===== src/rtl/bin_to_bcd_pkg.sv =====
// Shared definitions for the binary-to-BCD converter and the display blocks
// downstream of it (segment decode, anode scan).
//   state_e     : converter FSM state encodings
//   BCD_NIBBLE  : bits per BCD digit
//   digits_ok() : true when DIGITS decimal digits can hold every WIDTH-bit value
package bin_to_bcd_pkg;

  typedef enum logic [1:0] {
    ST_IDLE  = 2'd0,
    ST_SHIFT = 2'd1,
    ST_DONE  = 2'd2
  } state_e;

  localparam int BCD_NIBBLE = 4;

  // 10**d > 2**w - 1, evaluated wide enough for any practical WIDTH.
  function automatic bit digits_ok(input int w, input int d);
    logic [127:0] p10;
    logic [127:0] lim;
    p10 = 128'd1;
    for (int i = 0; i < d; i++) p10 = p10 * 128'd10;
    lim = (128'd1 << w) - 128'd1;
    return p10 > lim;
  endfunction

endpackage


===== src/rtl/bin_to_bcd_add3.sv =====
// Combinational double-dabble digit correction.
//   in_i  : BCD nibble before the shift
//   out_o : in_i + 3 when in_i >= 5, else in_i (4-bit arithmetic)
module bin_to_bcd_add3
  import bin_to_bcd_pkg::*;
(
  input  logic [BCD_NIBBLE-1:0] in_i,
  output logic [BCD_NIBBLE-1:0] out_o
);

  assign out_o = (in_i >= 4'd5) ? in_i + 4'd3 : in_i;

endmodule


===== src/rtl/bin_to_bcd.sv =====
// Sequential binary-to-BCD converter (shift-and-add-3), one conversion in flight.
//   clk, rst : rising-edge clock, synchronous active-high reset
//   start    : request conversion of bin; honoured only in IDLE or DONE
//   bin      : unsigned WIDTH-bit value, captured when start is accepted
//   busy     : high while the WIDTH shift steps run
//   done     : one-cycle pulse when bcd/blank carry a new result
//   bcd      : packed BCD, digit k = bcd[4k+3:4k], digit 0 = units
//   blank    : 1 = digit k is a leading zero; digit 0 is never blanked
module bin_to_bcd
  import bin_to_bcd_pkg::*;
#(
  parameter int WIDTH  = 16,
  parameter int DIGITS = 5
) (
  input  logic                         clk,
  input  logic                         rst,
  input  logic                         start,
  input  logic [WIDTH-1:0]             bin,
  output logic                         busy,
  output logic                         done,
  output logic [BCD_NIBBLE*DIGITS-1:0] bcd,
  output logic [DIGITS-1:0]            blank
);

  localparam int SW = BCD_NIBBLE * DIGITS + WIDTH;
  localparam int CW = $clog2(WIDTH + 1);
  localparam logic [DIGITS-1:0] BLANK_RST = {DIGITS{1'b1}} << 1;

  if (!digits_ok(WIDTH, DIGITS)) begin : g_bad_digits
    $error("bin_to_bcd: DIGITS too small for WIDTH");
  end

  state_e                         state_q;
  logic [CW-1:0]                  cnt_q;
  logic [SW-1:0]                  scratch_q;
  logic [SW-1:0]                  adj;
  logic [SW-1:0]                  scratch_d;
  logic                           busy_q;
  logic                           done_q;
  logic [BCD_NIBBLE*DIGITS-1:0]   bcd_q;
  logic [DIGITS-1:0]              blank_q;
  logic [DIGITS-1:0]              blank_d;

  // Scratch layout: {digit DIGITS-1 .. digit 0, binary remainder}.
  // Corrections look at the nibbles before this cycle's shift.
  assign adj[WIDTH-1:0] = scratch_q[WIDTH-1:0];

  for (genvar g = 0; g < DIGITS; g++) begin : g_add3
    bin_to_bcd_add3 u_add3 (
      .in_i  (scratch_q[WIDTH+BCD_NIBBLE*g +: BCD_NIBBLE]),
      .out_o (adj[WIDTH+BCD_NIBBLE*g +: BCD_NIBBLE])
    );
  end

  assign scratch_d = adj << 1;

  // Leading-zero mask of the result about to be registered.
  always_comb begin
    logic zero_run;
    // NOTE: every variable written here gets a value on every path, otherwise
    // synthesis infers a latch to hold the old one.
    blank_d  = '0;
    zero_run = 1'b1;
    for (int k = DIGITS - 1; k >= 1; k--) begin
      zero_run   = zero_run & (scratch_d[WIDTH+BCD_NIBBLE*k +: BCD_NIBBLE] == '0);
      blank_d[k] = zero_run;
    end
  end

  // NOTE: state is written with non-blocking assignments so every register
  // samples pre-edge values regardless of statement order.
  always_ff @(posedge clk) begin
    if (rst) begin
      state_q   <= ST_IDLE;
      cnt_q     <= '0;
      scratch_q <= '0;
      busy_q    <= 1'b0;
      done_q    <= 1'b0;
      bcd_q     <= '0;
      blank_q   <= BLANK_RST;
    end else begin
      case (state_q)
        ST_IDLE, ST_DONE: begin
          done_q <= 1'b0;
          if (start) begin
            scratch_q <= SW'(bin);
            cnt_q     <= CW'(WIDTH);
            busy_q    <= 1'b1;
            state_q   <= ST_SHIFT;
          end else begin
            state_q <= ST_IDLE;
          end
        end
        ST_SHIFT: begin
          scratch_q <= scratch_d;
          cnt_q     <= cnt_q - CW'(1);
          if (cnt_q == CW'(1)) begin
            state_q <= ST_DONE;
            busy_q  <= 1'b0;
            done_q  <= 1'b1;
            bcd_q   <= scratch_d[SW-1:WIDTH];
            blank_q <= blank_d;
          end
        end
        default: begin
          state_q <= ST_IDLE;
          busy_q  <= 1'b0;
          done_q  <= 1'b0;
        end
      endcase
    end
  end

  assign busy  = busy_q;
  assign done  = done_q;
  assign bcd   = bcd_q;
  assign blank = blank_q;

endmodule


===== config.mk =====
export PLATFORM = asap7
export DESIGN_NAME = bin_to_bcd
export DESIGN_NICKNAME = d
export VERILOG_FILES = /design/src/rtl/bin_to_bcd_pkg.sv /design/src/rtl/bin_to_bcd_add3.sv /design/src/rtl/bin_to_bcd.sv
export SDC_FILE = /design/constraint.sdc
export NUM_CORES = 1
export LEC_CHECK = 0
export BUFFER_PORTS_ARGS = -buffer_cell BUFx2_ASAP7_75t_R
export CAP_MARGIN = 40
export CELL_PAD_IN_SITES_DETAIL_PLACEMENT = 0
export CELL_PAD_IN_SITES_GLOBAL_PLACEMENT = 1
export CORE_MARGIN = 1
export CORE_UTILIZATION = 50
export CORNER = TC
export CTS_CLUSTER_DIAMETER = 20
export DETAILED_ROUTE_END_ITERATION = 7
export PLACE_DENSITY_LB_ADDON = 0.1
export SLEW_MARGIN = 40
export SYNTH_ARGS = -nofsm -noshare
export SYNTH_HDL_FRONTEND = slang
export SYNTH_SLANG_ARGS = --single-unit

===== constraint.sdc =====
# times in ps, capacitances in fF
create_clock -name clk -period 570 [get_ports clk]
set_input_delay 57 -clock clk [delete_from_list [all_inputs] [get_ports clk]]
set_output_delay 57 -clock clk [all_outputs]
set_load 5 [all_outputs]

==> results of run 1 <==
## routing by layer
layer / vias to the layer above / track usage (%) / wire (um)
M7: - / 0 / 0
M5: 0 / 2.76 / 26
M1: 1335 / - / -
M4: 27 / 2.31 / 54
M2: 1748 / 16.9 / 357
M3: 139 / 15.1 / 399
M6: 0 / 0 / 0
## cell usage in the layout (no fill, tap or decap)
cell	synthesis	layout
DFFHQNx1	69	69
INVx1	56	56
BUFx2	21	54
OA21x2	30	30
NAND2x1	30	30
NOR2x1	26	26
OA211x2	20	20
AO21x1	18	18
OAI22x1	17	17
AND2x2	16	16
AO32x1	15	15
OR3x1	12	12
AND3x1	8	8
AOI21x1	6	6
XNOR2x2	5	5
AOI211x1	4	4
OR2x2	3	3
NAND3x1	3	3
OAI21x1	3	3
AND5x1	2	2
AND5x2	2	2
AO21x2	2	2
BUFx4f	1	2
BUFx10	0	2
BUFx3	6	2
INVx2	1	1
AO221x1	1	1
AND4x1	1	1
TIELOx1	1	1
## worst max path at each step
| stage | from | endpoint | slack [ps] | cells past startpoint |
|---|---|---|---|---|
| CTS | state_q[0] | blank[1] | 225 | 5 |
| detailed placement | state_q[0] | blank[1] | 229 | 5 |
| global route | state_q[0] | blank[1] | 213 | 5 |
| finish | state_q[0] | blank[1] | 224 | 5 |
| floorplan | state_q[0] | blank[1] | 312 | 6 |
| global placement | state_q[0] | blank[1] | 235 | 5 |
## power groups by stage
stage | logic [uW] | clock network (uW) | registers (uW)
5_1_grt | 39.4 | 90.9 | 155
3_3_place_gp | 37.6 | 0 | 161
2_1_floorplan | 33.4 | 0 | 160
6_report | 37.4 | 85.7 | 154
4_1_cts | 37.7 | 86.6 | 154
3_5_place_dp | 37.7 | 0 | 161
## worst max-delay path: stages (launching register included)
cell,delay (ps)
DFFHQNx1,76
INVx2,48
AND5x2,87
AND5x2,50
AND5x1,44
AO21x2,22
## layout make-up
cell class                      count  area, um^2
Fill cell                         545        42.7
Multi-Input combinational cell    224        23.8
Sequential cell                    69        20.1
Timing Repair Buffer               46        3.38
Inverter                           57        2.51
Tap cell                           72        2.10
Clock buffer                       14        1.37
Tie cell                            1      0.0437
## metrics by stage
step | util, % | total power (uW) | area, um^2 | instances | hold WS, ps
CTS | 55.5 | 279 | 53.3 | 483 | 17.2
floorplan | - | 194 | 49.1 | 382 | 56.5
finish | 55.5 | 278 | 53.3 | 483 | 18.6
global route | 55.5 | 285 | 53.3 | 483 | 15.4
detailed placement | 54.1 | 198 | 52.0 | 469 | 60.2
global placement | 54.1 | 198 | 52.0 | 469 | 60.4
## flip-flops by register name, summed over array words and instances (netlist names)
signal / flops
scratch_q: 36
bcd: 20
cnt_q: 5
blank: 4
state_q: 2
busy: 1
done: 1
## cells by family after synthesis
kind of cell / count (synthesis)
xor+xnor: 5
simple gates: 103
compound gates: 116
buf+inv: 88
flops: 69
other cells: 1
## cells in the mapped netlist, drive strengths merged
library cell and count:
AND2 16, AND3 8, AND4 1, AND5 4, AO21 20, AO221 1, AO32 15, AOI21 6
AOI211 4, BUF 31, DFFHQN 69, INV 57, NAND2 30, NAND3 3, NOR2 26, OA21 30
OA211 20, OAI21 3, OAI22 17, OR2 3, OR3 12, TIELO 1, XNOR2 5
==> results.py, run 1 <==
metrics = {
    "timing": {
        "period_share_pct": 60.8,
        "setup_tns_ps": 0,
        "relSlewSlack_pct": 51.3,
        "finalWorstSetupSlack_ps": 224,
        "skew_ps": 5.45,
        "fmax_mhz": 2890,
        "final-hold-violation-count": 0,
        "worst_pin_slew_ps": 156,
        "setup-violations-final": 0,
        "rsz0062_at_grt": "false",
        "final_max_slew_viol_count": 0,
        "finalCriticalPeriod_ps": 346,
    },
    "power": {
        "seq_power_share_pct": 55.6,
        "comb_power_share_pct": 13.5,
        "power_switching_share_pct": 26.7,
        "leakage_uw": 0.0490,
        "power_frac_clock_pct": 30.9,
        "p_per_area_nw_per_um2": 5200,
        "p_int_uw": 204,
        "switchingPower_uw": 74.0,
        "vdd.ir_drop.worst_mv": 1.66,
    },
    "clocking": {
        "hold_buffers": 0,
        "clockBufferDepth": 2,
        "cts-root-buf": "BUFx2",
        "htree_levels": 3,
        "clk_latency_ps": 62,
        "cts_resized": 0,
        "post_cts.repair.setup_buffers": 0,
        "cts_sinks": 69,
        "cts_tree": "built",
        "numCtsBuffers": 9,
        "clk_pin_slew_ps": 32,
    },
    "placed_design": {
        "dp.final_hpwl_um": 600,
        "io_buffers": 44,
        "dp_slack_ps": 229,
        "place_congestion": 0.515,
    },
    "yosys": {
        "synthCells": 382,
        "yosysWarnings": 1,
        "ys_seq_elements": 69,
        "yosysTopAreaCell": "DFFHQNx1",
        "synth_nets": 401,
        "synth_cell_types": 29,
        "synth_comb_area_leader": "compound AO/OA/AOI/OAI gates",
        "synth-compound-area-share_pct": 27.1,
        "synthSimpleGateAreaFrac_pct": 19.8,
        "synthAdderAreaFrac_pct": 0,
        "yosys.area.top_type_share_pct": 41.0,
        "avgSynthCellArea_um2": 0.129,
        "synth.cell_area_um2": 49.1,
        "synthXorXnorAreaFrac_pct": 1.63,
        "ys_seq_area_share_pct": 41.0,
        "synth.area.top_cells": "DFFHQNx1, OA21x2, NAND2x1, OAI22x1, INVx1",
    },
    "worst_setup_path": {
        "r2r_slack_ps": 224,
        "r2r_start": "state_q[0]",
        "crit_path_end_kind": "register",
        "required_ps": 621,
        "start_kind": "register",
        "rr_worst_depth": 5,
        "cp.arrival_ps": 397,
        "r2r_end": "blank[1]",
        "crit_type": "reg2reg",
        "cp_max_fo": 22,
    },
    "floorplan": {
        "die_area_um2": 142,
        "core-area_um2": 96.1,
        "start_util_pct": 51.1,
        "die_w_um": 11.9,
        "die_h_um": 11.9,
        "io_pins": 46,
        "rows": 36,
    },
    "layout": {
        "drive_gt1_share_pct": 33.8,
        "antenna_cells": 0,
        "final_net_count": 427,
        "syn_to_final_growth_pct": 8.64,
    },
    "routing": {
        "vias": 3249,
        "via_per_inst": 6.73,
        "drc_errors": 0,
        "routed_wire_length_per_instance_um": 1.73,
        "drt-pass1-iter-count": 3,
        "wirelength_um": 838,
        "ant_nets": 0,
        "drt_iter0_drc": 53,
    },
    "global_route": {
        "grt_pass1_wl_um": 1360,
        "grtUsageTotal_pct": 7.59,
        "grt-ovfl-total": 0,
        "grt_pass1_vias": 3022,
        "grt_max_degree": 26,
    },
    "outcome": {
        "status": "finished, final reports clean",
    },
    "job": {
        "drv_cap": 0,
    },
    "min_path": {
        "hold_path_end": "busy",
        "hold_depth": 3,
        "hold_class": "in2reg",
        "min_from": "start",
    },
}
No activity file was read; power rests on OpenSTA's default activity.
==> run 2, diff against run 1 <==
- CORE_UTILIZATION: 50 -> 46
- clock period: 570 -> 330 ps (I/O delays scaled with it)
==> run 2 against run 1 <==
Effect of this change:
- fmax is 24% higher
- sequential share of layout area fell by 1.0 points
- final cell count rose by 4.6%
- cell area up 2.8%
- combinational power rose by 87%
- largest cell class unchanged
==> results.py, run 2 (synthesized netlist as in run 1, its figures left out) <==
metrics = {
    "outcome": {
        "status": "finished, final reports clean",
    },
    "clocking": {
        "cts-root-buf": "BUFx2",
        "numCtsBuffers": 9,
        "htree_levels": 3,
        "post_cts.repair.setup_buffers": 0,
        "cts_tree": "built",
        "clk_latency_ps": 63,
        "clk_pin_slew_ps": 33,
        "clockBufferDepth": 2,
        "cts_sinks": 69,
    },
    "worst_setup_path": {
        "required_ps": 382,
        "cp.arrival_ps": 330,
        "slowest_delay_ps": 82,
        "r2r_start": "scratch_q[28]",
        "rr_worst_depth": 5,
        "crit_start": "scratch_q[28]",
        "crit_path_frequent_cell": "AO21x2",
        "r2r_slack_ps": 52,
        "cp_slowest_cell": "DFFHQNx1",
        "crit_type": "reg2reg",
        "cp_max_fo": 7,
        "r2r_end": "blank[1]",
        "crit_path_end_kind": "register",
        "crit_chain": "AO21x2 > XNOR2x2 > AND5x2 > AND5x1 > AO21x2",
        "start_kind": "register",
    },
    "global_route": {
        "grtUsageTotal_pct": 7.20,
        "grt_max_degree": 45,
        "grt_pass1_wl_um": 1400,
        "grt_use_m4_pct": 2.17,
        "m2_usage_pct": 16.1,
        "grt_pass1_vias": 3077,
        "grt_util_m3_pct": 13.8,
        "top_usage_layer": "M2",
        "grt-ovfl-total": 0,
    },
    "layout": {
        "drive_gt1_share_pct": 36.9,
        "syn_to_final_growth_pct": 11.7,
        "final_cell_mix": "DFFHQNx1, BUFx2, INVx1, OA21x2, NAND2x1",
        "seqCellArea_um2": 20.1,
        "multi_input_area_um2": 23.8,
        "postLayoutCoreUtil_pct": 53.5,
        "final_common_cell": "DFFHQNx1",
        "fin_cells": 505,
        "antenna_cells": 0,
        "largest_reg_flops": 36,
        "fill_cells": 568,
        "final_net_count": 446,
        "top_register": "scratch_q",
    },
    "timing": {
        "final_max_slew_viol_count": 0,
        "finalCriticalPeriod_ps": 278,
        "relSlewSlack_pct": 56.8,
        "setup-violations-final": 0,
        "rsz0062_at_grt": "false",
        "final-hold-violation-count": 0,
        "period_share_pct": 84.4,
        "skew_ps": 5.88,
        "fmax_mhz": 3590,
        "setup_tns_ps": 0,
        "worst_pin_slew_ps": 138,
    },
    "routing": {
        "wirelength_um": 879,
        "routed_wire_length_per_instance_um": 1.74,
        "drc_errors": 0,
        "drt_iter0_drc": 71,
        "ant_nets": 0,
        "via_per_inst": 6.61,
        "drt-pass1-iter-count": 3,
        "vias": 3340,
    },
    "placed_design": {
        "dp.final_hpwl_um": 591,
        "place_congestion": 0.520,
        "io_buffers": 44,
        "dp.cells": 477,
    },
    "floorplan": {
        "rows": 37,
        "die_area_um2": 152,
        "die_w_um": 12.3,
        "die_h_um": 12.3,
        "io_pins": 46,
        "core-area_um2": 102,
        "start_util_pct": 47.9,
    },
    "min_path": {
        "hold_class": "in2reg",
        "hold_depth": 3,
        "hold_path_end": "scratch_q[14]",
        "min_from": "bin[14]",
    },
    "power": {
        "vdd.ir_drop.worst_mv": 2.54,
        "power.total_uw": 482,
        "p_per_area_nw_per_um2": 8790,
        "leakage_uw": 0.0506,
    },
    "job": {
        "drv_cap": 0,
    },
}
[run 2: changes by cell type in the layout (fill, tap and decap cells not counted)]
cell,previous run,this run
BUFx4f,2,3
BUFx2,54,68
BUFx10,2,1
BUFx3,2,8
[run 2: cell type report]
class	instances	area share (%)
inverters	57	4.57
well taps	74	3.93
flip-flops and latches	69	36.7
tie cells	1	0.0797
repair buffers	65	8.85
multi-input cells	224	43.4
clock buffers	15	2.47
[run 2: report_power, final]
group | internal (uW) | total [uW] | leakage [uW] | switching [uW]
clock network | 62.2 | 146 | 0.00147 | 83.4
logic | 29.2 | 69.9 | 0.0339 | 40.7
registers | 259 | 267 | 0.0152 | 7.21
total | 351 | 482 | 0.0506 | 131
[run 2: worst max path at each step]
stage | slack, ps | end | cells past startpoint
global route | 47 | scratch_q[17] | 5
detailed placement | 56 | blank[1] | 5
global placement | 60 | blank[1] | 5
floorplan | 72 | blank[1] | 6
finish | 52 | blank[1] | 5
CTS | 51 | blank[1] | 5
[run 2: critical path, delay by kind of cell, from the launching register on]
kind	cells	cell delay, ps
AOI/OAI and AO/OA	2	62
DFF	1	82
xor gates and xnor gates	1	37
and+or+nand+nor	2	85
[run 2: timing repair]
item	in CTS	in global routing
hold buffers	2	11
resized for setup	0	0
endpoints found under the hold margin	2	11
[run 2: metrics by stage]
step / hold WS (ps) / cell area (um^2) / setup slack [ps]
global route: 2.43 / 54.9 / 47.0
detailed placement: 61.4 / 52.5 / 56.0
global placement: 61.5 / 52.5 / 59.5
floorplan: 42.9 / 49.1 / 71.8
CTS: 2.43 / 54.0 / 51.2
finish: 8.58 / 54.9 / 51.5
[run 2: layer usage]
metal	wire (um)	up-vias
M2	375	1813
M4	51	31
M7	0	-
M3	419	122
M1	-	1374
M5	33	0
M6	0	0
==> run 3, diff against run 2 <==
- ABC_AREA: unset -> 1
- CORE_UTILIZATION: 46 -> 41
- clock period: 330 -> 250 ps (I/O delays scaled with it)
==> run 3 against run 2 <==
Effect of this change:
- worst hold slack better by 5.1 ps
- first-iteration DRC count decreased by 13%
- critical endpoint is now blank[2]
- global-route usage down 0.14 points
- non-clock buffer count up 16
- synthesized cell count is 3.4% higher
- count of clock-buffer cells in the layout up 1
==> results.py, run 3 <==
metrics = {
    "outcome": {
        "status": "finished, final reports clean",
    },
    "yosys": {
        "avgSynthCellArea_um2": 0.124,
        "synth_nets": 414,
        "yosys.area.top_type_share_pct": 41.2,
        "synthXorXnorAreaFrac_pct": 2.63,
        "synthSimpleGateAreaFrac_pct": 17.3,
        "synth.cell_area_um2": 48.8,
        "post_synth_most_frequent_cells": "INVx1, DFFHQNx1, OA21x2",
        "yosysTopAreaCell": "DFFHQNx1",
        "async_reset_ff_share_pct": 0,
        "synthCells": 395,
        "synth.area.top_cells": "DFFHQNx1, OA21x2, INVx1, AO21x1, AO32x1",
        "synth_comb_area_leader": "compound AO/OA/AOI/OAI gates",
        "synth.most_common_cell": "INVx1",
        "synth-compound-area-share_pct": 27.7,
        "synth_cell_types": 30,
        "yosysWarnings": 1,
        "ys_seq_area_share_pct": 41.2,
        "synthAdderAreaFrac_pct": 0,
        "ys_seq_elements": 69,
        "synth_top_flop_cell": "DFFHQNx1",
    },
    "global_route": {
        "grt_max_degree": 43,
        "grtUsageTotal_pct": 7.06,
        "grt-ovfl-total": 0,
        "grt_pass1_vias": 3172,
        "grt_pass1_wl_um": 1500,
    },
    "layout": {
        "final_net_count": 484,
        "antenna_cells": 0,
        "drive_gt1_share_pct": 40.0,
        "final_common_cell": "INVx1",
        "fin_area_um2": 58.0,
        "top_register": "scratch_q",
        "final_cell_mix": "INVx1, DFFHQNx1, BUFx2, OA21x2, AO21x1",
        "syn_to_final_growth_pct": 18.8,
        "fill_cells": 628,
        "largest_reg_flops": 36,
    },
    "clocking": {
        "cts_sinks": 69,
        "numCtsBuffers": 9,
        "clk_latency_ps": 62,
        "clockBufferDepth": 2,
        "cts_tree": "built",
        "cts-root-buf": "BUFx4",
        "clk_pin_slew_ps": 22,
        "htree_levels": 3,
    },
    "worst_setup_path": {
        "required_ps": 300,
        "cp.arrival_ps": 288,
        "crit_path_end_kind": "register",
        "cp_slowest_cell": "DFFHQNx1",
        "crit_chain": "INVx4 > NAND2x2 > BUFx3 > NOR2x1 > INVx2 > NOR2x2 > AO21x1 > NAND2x1",
        "start_kind": "register",
        "slowest_delay_ps": 68,
        "cp_max_fo": 5,
        "crit_type": "reg2reg",
    },
    "power": {
        "leakage_uw": 0.0586,
        "vdd.ir_drop.worst_mv": 4.53,
        "p_per_area_nw_per_um2": 12600,
    },
    "routing": {
        "ant_nets": 0,
        "wirelength_um": 916,
        "drt-pass1-iter-count": 2,
        "via_per_inst": 6.07,
        "vias": 3341,
        "drc_errors": 0,
        "drt_iter0_drc": 62,
        "routed_wire_length_per_instance_um": 1.67,
    },
    "timing": {
        "setup-violations-final": 0,
        "fmax_mhz": 4210,
        "finalCriticalPeriod_ps": 238,
        "finalWorstSetupSlack_ps": 12.3,
        "period_share_pct": 95.1,
        "final_max_slew_viol_count": 0,
        "rsz0062_at_grt": "false",
        "worst_pin_slew_ps": 55.7,
        "skew_ps": 3.24,
        "setup_tns_ps": 0,
        "final-hold-violation-count": 0,
        "relSlewSlack_pct": 82.6,
    },
    "floorplan": {
        "die_area_um2": 167,
        "rows": 40,
        "start_util_pct": 41.7,
        "core-area_um2": 117,
        "die_w_um": 12.9,
        "die_h_um": 12.9,
        "io_pins": 46,
    },
    "placed_design": {
        "dp_slack_ps": 2.91,
        "io_buffers": 44,
        "place_congestion": 0.511,
        "dp.final_hpwl_um": 656,
        "place_area_um2": 54.8,
    },
    "job": {
        "drv_cap": 0,
    },
    "min_path": {
        "hold_class": "in2reg",
    },
}
## run 3: cell count changes in the layout (fill, tap and decap cells not counted), moves of 13 or more
cell	change
AO21x1	+15
BUFx3	+14
INVx1	+20
NAND2x1	-14
NOR2x1	-13
OA211x2	-17
OAI22x1	-16
## run 3: final timing paths
check,start,end,slack (ps),depth (start not counted)
min,rst,bcd[1],14,4
max,state_q[0],blank[2],12,8
min reg2reg,done,done,66,2
max reg2reg,state_q[0],blank[2],12,8
## run 3: layout make-up
| cell class | count | area [um^2] | area share (%) |
|---|---|---|---|
| multi-input combinational | 223 | 23.3 | 40.1 |
| sequential | 69 | 20.1 | 34.7 |
| tap | 80 | 2.33 | 4.02 |
| inverter | 80 | 3.63 | 6.26 |
| clock buffer | 16 | 2.17 | 3.74 |
| tie | 1 | 0.0437 | 0.0754 |
| timing repair buffer | 81 | 6.44 | 11.1 |
## run 3: kinds of logic (layout without fill, tap and decap cells)
logic type | after synthesis | in the layout
flip-flops | 69 | 69
other | 1 | 1
XOR/XNOR | 8 | 8
AO/OA/AOI/OAI | 129 | 129
buffers and inverters | 102 | 177
AND/OR/NAND/NOR | 86 | 86
## run 3: critical path: cells and delay by family, from the launching register on
family          cells  cell delay (ps)
buf+inv             3               57
simple gates        4               72
compound gates      1               27
flops               1               68
## run 3: timing repair
| action | in CTS | in global routing |
|---|---|---|
| hold endpoints to repair | 12 | 0 |
| hold buffers | 12 | 0 |
| setup buffers | 0 | 2 |
| resized for setup | 0 | 1 |
| setup endpoints to repair | 0 | 8 |
## run 3: metal layers
metal,GRT usage (%),wire length (um)
M2,15.9,400
M6,0,0
M3,13.7,431
M4,2.38,60
M5,2.58,23
M7,0,0
## run 3: through the flow
stage,util [%],instances,power [uW],hold slack (ps)
detailed placement,46.7,520,465,51.3
CTS,49.3,548,737,10.6
finish,49.5,550,733,13.7
global placement,46.7,520,465,51.8
floorplan,-,395,441,48.6
global route,49.5,550,753,11.6
## run 3: power breakdown
part	switching, uW	internal, uW	total [uW]	leakage, uW
clock	115	162	278	0.00288
combinational	58.2	49.0	107	0.0405
sequential	5.01	343	348	0.0152
total	179	554	733	0.0586
